==> config.mk <==
export PLATFORM = asap7
export DESIGN_NAME = mnist_frame_loader
export DESIGN_NICKNAME = d
export VERILOG_FILES = /design/src/rtl/mnist_pkg.sv /design/src/rtl/mnist_frame_assembler.sv /design/src/rtl/mnist_frame_loader.sv
export SDC_FILE = /design/constraint.sdc
export NUM_CORES = 1
export LEC_CHECK = 0
export CAP_MARGIN = 10
export CORE_UTILIZATION = 55
export CORNER = BC
export DETAILED_ROUTE_END_ITERATION = 6
export DONT_BUFFER_PORTS = 1
export PLACE_DENSITY = 0.75
export SLEW_MARGIN = 20
export SYNTH_ARGS = -nofsm -noshare
export SYNTH_HDL_FRONTEND = slang
export SYNTH_HIERARCHICAL = 1
export SYNTH_MINIMUM_KEEP_SIZE = 0
export SYNTH_SLANG_ARGS = --single-unit
==> constraint.sdc <==
# times in ps, capacitances in fF
create_clock -name clk -period 580 [get_ports clk]
set_clock_uncertainty 5 [all_clocks]
set_input_delay 58 -clock clk [delete_from_list [all_inputs] [get_ports clk]]
set_output_delay 58 -clock clk [all_outputs]
set_load 0.5 [all_outputs]
==> src/rtl/mnist_pkg.sv <==
// Shared constants and FSM state type for the MNIST frame loader.
package mnist_pkg;
  localparam int N_PIX = 784;
  localparam int IMG_W = 28;
  localparam int CNT_W = $clog2(N_PIX);
  localparam logic [3:0] ERR_DIGIT = 4'hF;

  typedef enum logic [1:0] {
    LOAD,
    START,
    WAIT,
    RESULT
  } state_t;
endpackage

==> src/rtl/mnist_frame_assembler.sv <==
// Binarizes the pixel stream, shifts it into the image register and tracks
// frame position, early pix_last and a missing final pix_last.
module mnist_frame_assembler
  import mnist_pkg::*;
#(
  parameter int PIX_W  = 8,
  parameter int THRESH = 128
) (
  input  logic             clk,
  input  logic             rst,
  input  logic             load_en,
  input  logic             clear,
  input  logic [PIX_W-1:0] pix_data,
  input  logic             pix_valid,
  input  logic             pix_last,
  output logic [N_PIX-1:0] image,
  output logic [CNT_W-1:0] count,
  output logic             frame_done,
  output logic             early_last,
  output logic             err_flag
);
  logic beat;
  logic pix_bit;
  logic at_end;

  assign beat       = pix_valid & load_en;
  assign pix_bit    = (pix_data >= PIX_W'(THRESH));
  assign at_end     = (count == CNT_W'(N_PIX - 1));
  assign frame_done = beat & at_end;
  assign early_last = beat & pix_last & ~at_end;

  always_ff @(posedge clk or negedge rst) begin
    if (!rst) begin
      image    <= '0;
      count    <= '0;
      err_flag <= 1'b0;
    end else begin
      // First pixel ends up in the MSB once the frame is complete.
      if (beat) begin
        image <= {image[N_PIX-2:0], pix_bit};
        count <= count + CNT_W'(1);
      end
      if (clear) begin
        count    <= '0;
        err_flag <= 1'b0;
      end else if (frame_done && !pix_last) begin
        err_flag <= 1'b1;
      end
    end
  end
endmodule

==> src/rtl/mnist_frame_loader.sv <==
// Feeds binarized frames to the MNIST model, waits for its classification
// and returns the digit (or an error) on a valid/ready result handshake.
module mnist_frame_loader
  import mnist_pkg::*;
#(
  parameter int PIX_W   = 8,
  parameter int THRESH  = 128,
  parameter int TIMEOUT = 4096
) (
  input  logic             clk,
  input  logic             rst,
  input  logic [PIX_W-1:0] pix_data,
  input  logic             pix_valid,
  input  logic             pix_last,
  output logic             pix_ready,
  output logic [N_PIX-1:0] image_out,
  output logic             start,
  input  logic             model_valid,
  input  logic [3:0]       model_digit,
  output logic [3:0]       res_digit,
  output logic             res_err,
  output logic             res_valid,
  input  logic             res_ready,
  output logic             busy
);
  localparam int TMO_W = $clog2(TIMEOUT + 1);

  state_t           state, state_nx;
  logic             run_q;
  logic             valid_q;
  logic             model_edge;
  logic             tmo_hit;
  logic [TMO_W-1:0] tmo;
  logic [CNT_W-1:0] count;
  logic             frame_done, early_last, err_flag;
  logic             clear, ld_res, err_nx;
  logic [3:0]       digit_nx;

  mnist_frame_assembler #(
    .PIX_W (PIX_W),
    .THRESH(THRESH)
  ) u_asm (
    .clk       (clk),
    .rst       (rst),
    .load_en   (pix_ready),
    .clear     (clear),
    .pix_data  (pix_data),
    .pix_valid (pix_valid),
    .pix_last  (pix_last),
    .image     (image_out),
    .count     (count),
    .frame_done(frame_done),
    .early_last(early_last),
    .err_flag  (err_flag)
  );

  // run_q holds pix_ready low for the first cycle after reset release.
  assign pix_ready  = run_q && (state == LOAD);
  assign busy       = (state != LOAD) || (count != '0);
  assign model_edge = model_valid & ~valid_q;
  assign tmo_hit    = (tmo == TMO_W'(TIMEOUT));

  always_ff @(posedge clk or negedge rst) begin
    if (!rst) begin
      state   <= LOAD;
      run_q   <= 1'b0;
      valid_q <= 1'b0;
    end else begin
      state   <= state_nx;
      run_q   <= 1'b1;
      valid_q <= model_valid;
    end
  end

  always_comb begin
    state_nx  = state;
    ld_res    = 1'b0;
    digit_nx  = ERR_DIGIT;
    err_nx    = 1'b1;
    clear     = 1'b0;
    start     = 1'b0;
    res_valid = 1'b0;
    unique case (state)
      LOAD: begin
        if (early_last) begin
          state_nx = RESULT;
          ld_res   = 1'b1;
        end else if (frame_done) begin
          state_nx = START;
        end
      end
      START: begin
        start    = 1'b1;
        state_nx = WAIT;
      end
      WAIT: begin
        if (model_edge) begin
          state_nx = RESULT;
          ld_res   = 1'b1;
          digit_nx = model_digit;
          err_nx   = err_flag | (model_digit > 4'd9);
        end else if (tmo_hit) begin
          state_nx = RESULT;
          ld_res   = 1'b1;
        end
      end
      RESULT: begin
        res_valid = 1'b1;
        if (res_ready) begin
          state_nx = LOAD;
          clear    = 1'b1;
        end
      end
      default: state_nx = LOAD;
    endcase
  end

  always_ff @(posedge clk or negedge rst) begin
    if (!rst) begin
      tmo       <= '0;
      res_digit <= '0;
      res_err   <= 1'b0;
    end else begin
      tmo <= (state == WAIT && !tmo_hit) ? tmo + TMO_W'(1) : '0;
      if (ld_res) begin
        res_digit <= digit_nx;
        res_err   <= err_nx;
      end
    end
  end
endmodule

==> results.sh, run 1 <==
export IMPL_status="finished clean"
export IMPL_synthToLayoutAreaGrowth_pct=10.39
export IMPL_critPathMaxFanout=100
export IMPL_grt_pass1_wl_um=15750
export IMPL_critical_path_required_ps=632
export IMPL_grt_pass1_vias=26480
export IMPL_power_density_nw_per_um2=15320
export IMPL_cts_htree_levels=2
export IMPL_start_kind="register"
export IMPL_end_kind="register"
export IMPL_pre_cts_ws_ps=233.4
export IMPL_layout_min_cycle_time_ps=439.3
export IMPL_r2r_start="state[0]"
export IMPL_port_buffers=0
export IMPL_final_cell_area_um2=575.1
export IMPL_dr_total_vias=31440
export IMPL_post_cts_setup_buffers=0
export IMPL_clock_sinks=817
export IMPL_syn_area_um2=520.9
export IMPL_cts_tree="done"
export IMPL_synthAdderAreaFrac_pct=0
export IMPL_switching_power_mw=2.979
export IMPL_rsz0062_at_grt="false"
export IMPL_synth_xor_area_share_pct=0.2211
export IMPL_yosysMostFrequentCell="DFFASRHQNx1"
export IMPL_rows=113
export IMPL_timing_hold_ws_ps=6.294
export IMPL_path_delay_family="simple AND/OR/NAND/NOR gates"
export IMPL_cts_hold_buf=23
export IMPL_clock_path_buffers=3
export IMPL_cellLeakagePower_nw=264.4
export IMPL_dp_cells=4446
export IMPL_rr_worst_depth=8
export IMPL_p_clk_share_pct=16.7
export IMPL_viasPerCell=6.919
export IMPL_netlist_area_leader_share_pct=59.45
export IMPL_globalplace_congestion=0.6077
export IMPL_grt_overflow_total=0
export IMPL_synthTopCellsByArea="DFFASRHQNx1 (59%), OA21x2 (15%), NAND2x1 (13%)"
export IMPL_grtUsageTotal_pct=11.58
export IMPL_slew_limit_headroom_pct=24.80
export IMPL_synth_common_cells="DFFASRHQNx1 (817), INVx1 (810), NAND2x1 (798), OA21x2 (784), BUFx3 (96)"
export IMPL_hpwlAfterDp_um=7869
export IMPL_rrSetupSlack_ps=141
export IMPL_drtPass1Iterations=5
export IMPL_utilization_pct=61.34
export IMPL_cp_buffers_inverters=3
export IMPL_place_area_um2=555.2
export IMPL_power_mw=8.808
export IMPL_syn_avg_cell_area_um2=0.1493
export IMPL_io_pins=811
export IMPL_drtIter0Drc=1135
export IMPL_postRouteAntennaNets=0
export IMPL_seq_area_um2=309.7
export IMPL_max_clock_freq_ghz=2.276
export IMPL_clk_latency_ps=79
export IMPL_cp_cell_sequence="NAND2x1 -> NOR2x1 -> AND2x6 -> BUFx16f -> BUFx16f -> BUFx6f -> NAND2x1 -> OA21x2"
export IMPL_fp_dieH_um=32.78
export IMPL_async_reset_ff_share_pct=100.0
export IMPL_cts_buffers=41
export IMPL_setup_violations=0
export IMPL_drive_gt1_share_pct=22.27
export IMPL_diodes=0
export IMPL_layout_nets=4252
export IMPL_synth_comb_area_leader="compound AO/OA/AOI/OAI gates"
export IMPL_path_class="register to register"
export IMPL_ys_seq_area_share_pct=59.45
export IMPL_die_w_um=32.78
export IMPL_wl_per_cell_um=2.374
export IMPL_n_fill_cell=4724
export IMPL_worst_pin_slew_ps=240.6
export IMPL_coreArea_um2=937.5
export IMPL_fin_tns_setup_ps=0
export IMPL_multi_input_area_um2=160.5
export IMPL_finalHoldViolations=0
export IMPL_cap_violations=0
export IMPL_switching_share_pct=33.82
export IMPL_cpMaxStageDelayCell="DFFASRHQNx1"
export IMPL_fin_ws_ps=140.7
export IMPL_wl_um=10790
export IMPL_seqPwrFrac_pct=51.7
export IMPL_synth_compound_area_share_pct=15.89
export IMPL_synthCells=3489
export IMPL_fin_cells=4544
export IMPL_grt_max_degree=183
export IMPL_hold_path_class="input pin to asynchronous set/reset pin"
export IMPL_initial_utilization_pct=55.57
export IMPL_ys_flop_type="DFFASRHQNx1"
export IMPL_yosys_area_top_type="DFFASRHQNx1"
export IMPL_synth_simple_area_share_pct=14.69
export IMPL_drv_slew=0
export IMPL_critPathMaxStageDelay_ps=66
export IMPL_reg2reg_to="u_asm/image[499]"
export IMPL_clk_pin_slew_ps=18
export IMPL_cts_root_buf="BUFx8"
export IMPL_dieArea_um2=1074
export IMPL_ir_worst_vdd_mv=4.506
export IMPL_cp_arrival_ps=491
export IMPL_p_comb_share_pct=31.6
export IMPL_yosysUniqueCellTypes=33
export IMPL_yosys_register_bits=817
export IMPL_period_share_pct=75.74
export IMPL_intPower_mw=5.829
export IMPL_yosysWarningCount=33
export IMPL_drc=0
layout make-up:
| class | count | area share, % |
|---|---|---|
| sequential | 817 | 53.86 |
| tap | 283 | 1.435 |
| inverter | 810 | 6.161 |
| timing repair buffer | 64 | 1.552 |
| clock buffer | 59 | 2.652 |
| clock inverter | 11 | 0.2180 |
| multi-input combinational | 1682 | 27.90 |
| tie | 818 | 6.222 |
cell usage in the layout, fill, tap and decap left out, types with 2 or more instances in the layout:
cell,n
AND2x4,2
BUFx3,20
OAI21x1,6
AND4x1,2
XNOR2x1,2
AOI21x1,7
OR3x1,7
DFFASRHQNx1,817
OA211x2,2
OR4x2,2
BUFx8,13
INVx5,6
BUFx6f,11
TIEHIx1,818
BUFx24,5
INVx4,2
AO32x1,5
OR2x2,4
OR4x1,8
XOR2x2,3
AO21x1,3
OR5x1,3
OR3x4,2
BUFx2,28
AND3x1,20
NAND2x1,798
AND3x2,2
BUFx12,5
BUFx16f,41
AND2x2,9
NOR2x1,4
OA21x2,784
INVx1,810
INVx3,2
XNOR2x2,2
metal layers:
metal	vias up	track usage [%]	wire length, um
M7	-	0	0
M6	0	0	0
M5	2	2.746	524
M4	504	8.410	1976
M3	2460	21.72	4921
M2	17420	24.99	3363
M1	11060	-	-
flip-flops by register name (all words and copies together) (netlist names):
register        flops
u_asm/image       784
tmo                13
u_asm/count        10
res_digit           4
state               2
res_err             1
run_q               1
u_asm/err_flag      1
valid_q             1
worst max-delay path by stage:
stage          startpoint          endpoint  slack [ps]  cells past startpoint
3_3_place_gp     state[0]  u_asm/image[365]         235                      6
5_1_grt          state[0]   u_asm/image[78]         142                      8
3_5_place_dp     state[0]  u_asm/image[365]         233                      6
4_1_cts          state[0]  u_asm/image[365]         227                      6
2_1_floorplan    state[0]      res_digit[0]         313                     12
6_report         state[0]  u_asm/image[499]         141                      8
kinds of logic after synthesis:
group                     after synthesis
and+or+nand+nor                       867
xor gates and xnor gates                7
AOI/OAI and AO/OA                     808
DFF                                   817
buffers and inverters                 988
other                                   2
power groups by stage:
stage	registers, mW	logic (mW)	clock network (mW)
after CTS	4.55	2.80	1.48
after global routing	4.61	2.93	1.54
after floorplan	4.51	2.29	0
after global placement	4.59	2.74	0
after detailed placement	4.59	2.77	0
final	4.55	2.78	1.47
(Power assumes the default switching activity.)
==> inputs of run 2 (changes only) <==
Settings changed: PLACE_DENSITY 0.75 to 0.78.
Clock period 580 ps to 380 ps, I/O delays scaled along.
==> run 2 against run 1 <==
Compared with the run above: the flow now finishes with violations (max-slew violations); non-clock buffer count grew 48; global-route usage grew 0.37 points; first-iteration DRC count shrank 4.4%; register-to-register slack lost 89 ps; critical path depth shrank 1; via count grew 1.2%; sequential share of layout area shrank 0.75 points; utilization grew 0.87 points; worst hold slack lost 3.5 ps; final area grew 1.4%; largest cell class unchanged; total power grew 55%; wire length grew 2.8%.
==> results.sh, run 2 (synthesized netlist as in run 1, its figures left out) <==
export IMPL_drc=0
export IMPL_cts_root_buf="BUFx8"
export IMPL_globalplace_congestion=0.6115
export IMPL_reg2reg_to="u_asm/image[465]"
export IMPL_viasPerCell=6.919
export IMPL_largest_reg_flops=784
export IMPL_hpwlAfterDp_um=8196
export IMPL_r2r_start="state[0]"
export IMPL_fin_tns_setup_ps=0
export IMPL_critPathMaxStageDelay_ps=67
export IMPL_grt_max_degree=193
export IMPL_ir_worst_vdd_mv=6.291
export IMPL_startpoint="state[0]"
export IMPL_clk_pin_slew_ps=18
export IMPL_cpMaxStageDelayCell="DFFASRHQNx1"
export IMPL_final_common_cell="TIEHIx1"
export IMPL_clock_sinks=817
export IMPL_postRouteAntennaNets=0
export IMPL_path_delay_family="simple AND/OR/NAND/NOR gates"
export IMPL_setup_violations=0
export IMPL_wl_um=11090
export IMPL_layout_min_cycle_time_ps=327.8
export IMPL_hold_path_class="input pin to register"
export IMPL_grt_pass1_vias=27360
export IMPL_top_regs="u_asm/image (784), tmo (13), u_asm/count (10)"
export IMPL_die_w_um=32.78
export IMPL_slew_limit_headroom_pct=-9.445
export IMPL_cts_buffers=42
export IMPL_period_share_pct=86.28
export IMPL_rows=113
export IMPL_layout_nets=4301
export IMPL_cts_htree_levels=2
export IMPL_finalHoldViolations=0
export IMPL_cap_violations=0
export IMPL_mostFrequentLayoutCells="TIEHIx1 (818), DFFASRHQNx1 (817), INVx1 (810)"
export IMPL_cp_arrival_ps=381
export IMPL_drive_gt1_share_pct=23.24
export IMPL_utilization_pct=62.21
export IMPL_initial_utilization_pct=55.57
export IMPL_rrSetupSlack_ps=52
export IMPL_end_kind="register"
export IMPL_drtPass1Iterations=4
export IMPL_max_clock_freq_ghz=3.050
export IMPL_clk_latency_ps=80
export IMPL_rr_worst_depth=7
export IMPL_drv_slew=35
export IMPL_critPathMaxFanout=56
export IMPL_regMostFlops="u_asm/image"
export IMPL_dieArea_um2=1074
export IMPL_port_buffers=0
export IMPL_synthToLayoutAreaGrowth_pct=11.95
export IMPL_endpoint="u_asm/image[465]"
export IMPL_diodes=0
export IMPL_wl_per_cell_um=2.411
export IMPL_cts_tree="done"
export IMPL_cellLeakagePower_nw=272.9
export IMPL_path_class="register to register"
export IMPL_cp_cell_sequence="NAND2x1 -> NOR2x1 -> AND2x6 -> BUFx6f -> BUFx6f -> NAND2x1 -> OA21x2"
export IMPL_drtIter0Drc=1085
export IMPL_worst_pin_slew_ps=350.2
export IMPL_rsz0062_at_grt="false"
export IMPL_cp_buffers_inverters=2
export IMPL_grt_overflow_total=0
export IMPL_io_pins=811
export IMPL_cts_hold_buf=43
export IMPL_start_kind="register"
export IMPL_power_density_nw_per_um2=23410
export IMPL_violations="max-slew violations"
export IMPL_grt_pass1_wl_um=16310
export IMPL_n_fill_cell=4543
export IMPL_coreArea_um2=937.5
export IMPL_critical_path_required_ps=433
export IMPL_post_cts_setup_buffers=0
export IMPL_clock_path_buffers=3
export IMPL_dr_total_vias=31810
export IMPL_status="finished, violations left"
export IMPL_grtUsageTotal_pct=11.95
export IMPL_fp_dieH_um=32.78
export IMPL_path_depth=7
## run 2: worst min-delay path by stage
stage	startpoint	endpoint	slack, ps	cells past startpoint
floorplan	rst	res_digit[0]	16	0
global placement	rst	u_asm/image[335]	21	0
detailed placement	rst	u_asm/image[335]	20	0
CTS	pix_data[7]	u_asm/image[0]	0.6	5
global route	res_ready	state[1]	1	5
finish	pix_valid	u_asm/image[623]	3	3
## run 2: report_power, final
group | total (mW) | switching (mW) | internal, mW
registers | 6.96 | 1.23 | 5.73
clock network | 2.38 | 1.13 | 1.25
logic | 4.31 | 2.25 | 2.06
## run 2: per-stage QoR
stage	std cells	power (mW)	area (um^2)	hold slack, ps	setup slack [ps]
after floorplan	4305	10.37	556.6	16.10	113.2
after global placement	4473	11.22	560.0	21.37	77.38
after detailed placement	4473	11.28	560.0	19.73	73.03
after CTS	4592	13.68	581.5	0.6147	56.95
after global routing	4598	14.08	583.2	1.223	37.64
final	4598	13.65	583.2	2.788	52.15
## run 2: layer usage
metal  GRT usage (%)  wire length, um  vias to the layer above
M5             3.376              619                        8
M3             22.49             5061                     2533
M4             8.520             2064                      529
M7                 0                0                        -
M1                 -                -                    11160
M6                 0                5                        0
M2             25.33             3334                    17580
## run 2: worst register-to-register path: stages (launching register included)
cell	delay, ps
DFFASRHQNx1	67
NAND2x1	26
NOR2x1	24
AND2x6	41
BUFx6f	83
BUFx6f	31
NAND2x1	17
OA21x2	17
## run 2: layout make-up
class                   count  area [um^2]  area share [%]
flip-flops and latches    817        309.7           53.10
multi-input cells        1682        160.5           27.51
tie cells                 818        35.78           6.135
inverters                 810        35.43           6.075
clock buffers              66        16.88           2.895
repair buffers            112        15.35           2.632
well taps                 283        8.252           1.415
clock inverters            10        1.341          0.2300
==> inputs of run 3 (changes only) <==
Settings changed: CORE_ASPECT_RATIO set to 0.8.
==> run 3 against run 2 <==
Compared with the run above: the flow still finishes with violations (max-slew violations); global-route usage shrank 0.24 points; first-iteration DRC count grew 8.9%; combinational power is essentially flat; sequential power is essentially flat; non-clock buffer count shrank 13; critical endpoint is now u_asm/image[405]; largest cell class unchanged.
==> results.sh, run 3 (synthesized netlist as in run 1, its figures left out) <==
export IMPL_status="finished, violations left"
export IMPL_violations="max-slew violations"
export IMPL_drv_slew=60
export IMPL_layout_min_cycle_time_ps=370.2
export IMPL_end_kind="register"
export IMPL_cp_arrival_ps=419
export IMPL_drtIter0Drc=1182
export IMPL_port_buffers=0
export IMPL_setup_violations=0
export IMPL_io_pins=811
export IMPL_cts_htree_levels=2
export IMPL_cts_root_buf="BUFx8"
export IMPL_grt_pass1_wl_um=15880
export IMPL_cts_buffers=40
export IMPL_fin_tns_setup_ps=0
export IMPL_place_area_um2=558.3
export IMPL_rsz0062_at_grt="false"
export IMPL_clk_pin_slew_ps=20
export IMPL_critPathMaxFanout=102
export IMPL_clk_latency_ps=75
export IMPL_top_regs="u_asm/image (784), tmo (13), u_asm/count (10)"
export IMPL_wl_m2_um=3243
export IMPL_worst_pin_slew_ps=364.2
export IMPL_grt_overflow_total=0
export IMPL_synthToLayoutAreaGrowth_pct=11.33
export IMPL_start_kind="register"
export IMPL_drtPass1Iterations=4
export IMPL_coreArea_um2=936.6
export IMPL_grt_pass1_vias=26950
export IMPL_slew_limit_headroom_pct=-13.81
export IMPL_hold_path_class="input pin to asynchronous set/reset pin"
export IMPL_final_common_cell="TIEHIx1"
export IMPL_final_cell_area_um2=579.9
export IMPL_fp_dieH_um=29.53
export IMPL_wl_per_cell_um=2.406
export IMPL_fin_cells=4551
export IMPL_cts_tree="done"
export IMPL_m4_length_um=2119
export IMPL_grtUsageTotal_pct=11.71
export IMPL_rows=101
export IMPL_clock_path_buffers=3
export IMPL_grt_max_degree=191
export IMPL_layout_nets=4286
export IMPL_max_clock_freq_ghz=2.701
export IMPL_path_class="register to register"
export IMPL_viasPerCell=7.002
export IMPL_largest_reg_flops=784
export IMPL_power_mw=13.53
export IMPL_period_share_pct=97.42
export IMPL_power_density_nw_per_um2=23330
export IMPL_diodes=0
export IMPL_cap_violations=0
export IMPL_mostFrequentLayoutCells="TIEHIx1 (818), DFFASRHQNx1 (817), INVx1 (810)"
export IMPL_critical_path_required_ps=428
export IMPL_initial_utilization_pct=55.62
export IMPL_wl_um=10950
export IMPL_drive_gt1_share_pct=22.94
export IMPL_clock_sinks=817
export IMPL_dr_total_vias=31870
export IMPL_drc=0
export IMPL_dieArea_um2=1075
export IMPL_regMostFlops="u_asm/image"
export IMPL_finalHoldViolations=0
export IMPL_hpwlAfterDp_um=8118
export IMPL_postRouteAntennaNets=0
export IMPL_die_w_um=36.41
export IMPL_dp_cells=4432
export IMPL_ir_worst_vdd_mv=9.337
export IMPL_wl_m3_um=4931
export IMPL_cellLeakagePower_nw=270.8
export IMPL_globalplace_congestion=0.5988
[run 3: cell count changes in the layout (fill, tap and decap cells not counted), sizes merged]
cell | previous run | this run
INV | 818 | 822
BUF | 178 | 158
CKINVDC | 2 | 1
[run 3: layout make-up]
cell class | count | area [um^2]
Fill cell | 4545 | 356.6
Sequential cell | 817 | 309.7
Multi-Input combinational cell | 1682 | 160.5
Tie cell | 818 | 35.78
Inverter | 810 | 35.43
Clock buffer | 59 | 15.37
Timing Repair Buffer | 99 | 14.54
Tap cell | 253 | 7.377
Clock inverter | 13 | 1.283
[run 3: metal layers]
metal,vias to the layer above,track usage (%),share of wire [%]
M7,-,0,0
M6,0,0,0
M5,2,3.283,6.0
M4,595,8.294,19
M3,2663,22.13,45
M2,17470,24.87,30
M1,11130,-,-
[run 3: final timing paths]
kind	startpoint	to	slack (ps)	cells after the start
setup reg to reg	state[0]	u_asm/image[405]	10	7
hold / removal	rst	u_asm/image[393]	5	4
setup / recovery	state[0]	u_asm/image[405]	10	7
min in group clk	pix_valid	u_asm/image[0]	9	4
hold reg to reg	u_asm/image[294]	u_asm/image[295]	35	2
max in group asynchronous	rst	state[1]	45	7
[run 3: stage by stage]
stage | hold slack [ps] | setup slack, ps | util [%]
floorplan | 16.10 | 113.2 | -
global placement | 19.33 | 62.93 | 59.61
detailed placement | 20.70 | 62.89 | 59.61
CTS | 0.4613 | 55.56 | 61.75
global route | 0.6171 | 35.47 | 61.92
finish | 5.069 | 9.819 | 61.92
[run 3: critical path, cell delays in order (launching register included)]
cell and delay, ps:
DFFASRHQNx1 66, NAND2x1 26, NOR2x1 22, AND2x6 33
BUFx6f 36, BUFx24 25, NAND2x1 30, OA21x2 20
[run 3: what timing repair did]
item,4_1_cts,5_1_grt
hold endpoints to repair,332,0
hold buffers,43,0
endpoints found under the setup margin,0,0
setup buffers,0,0
[run 3: power by group]
group	internal, mW	switching [mW]
combinational	2.07	2.26
sequential	5.73	1.22
clock	1.15	1.11
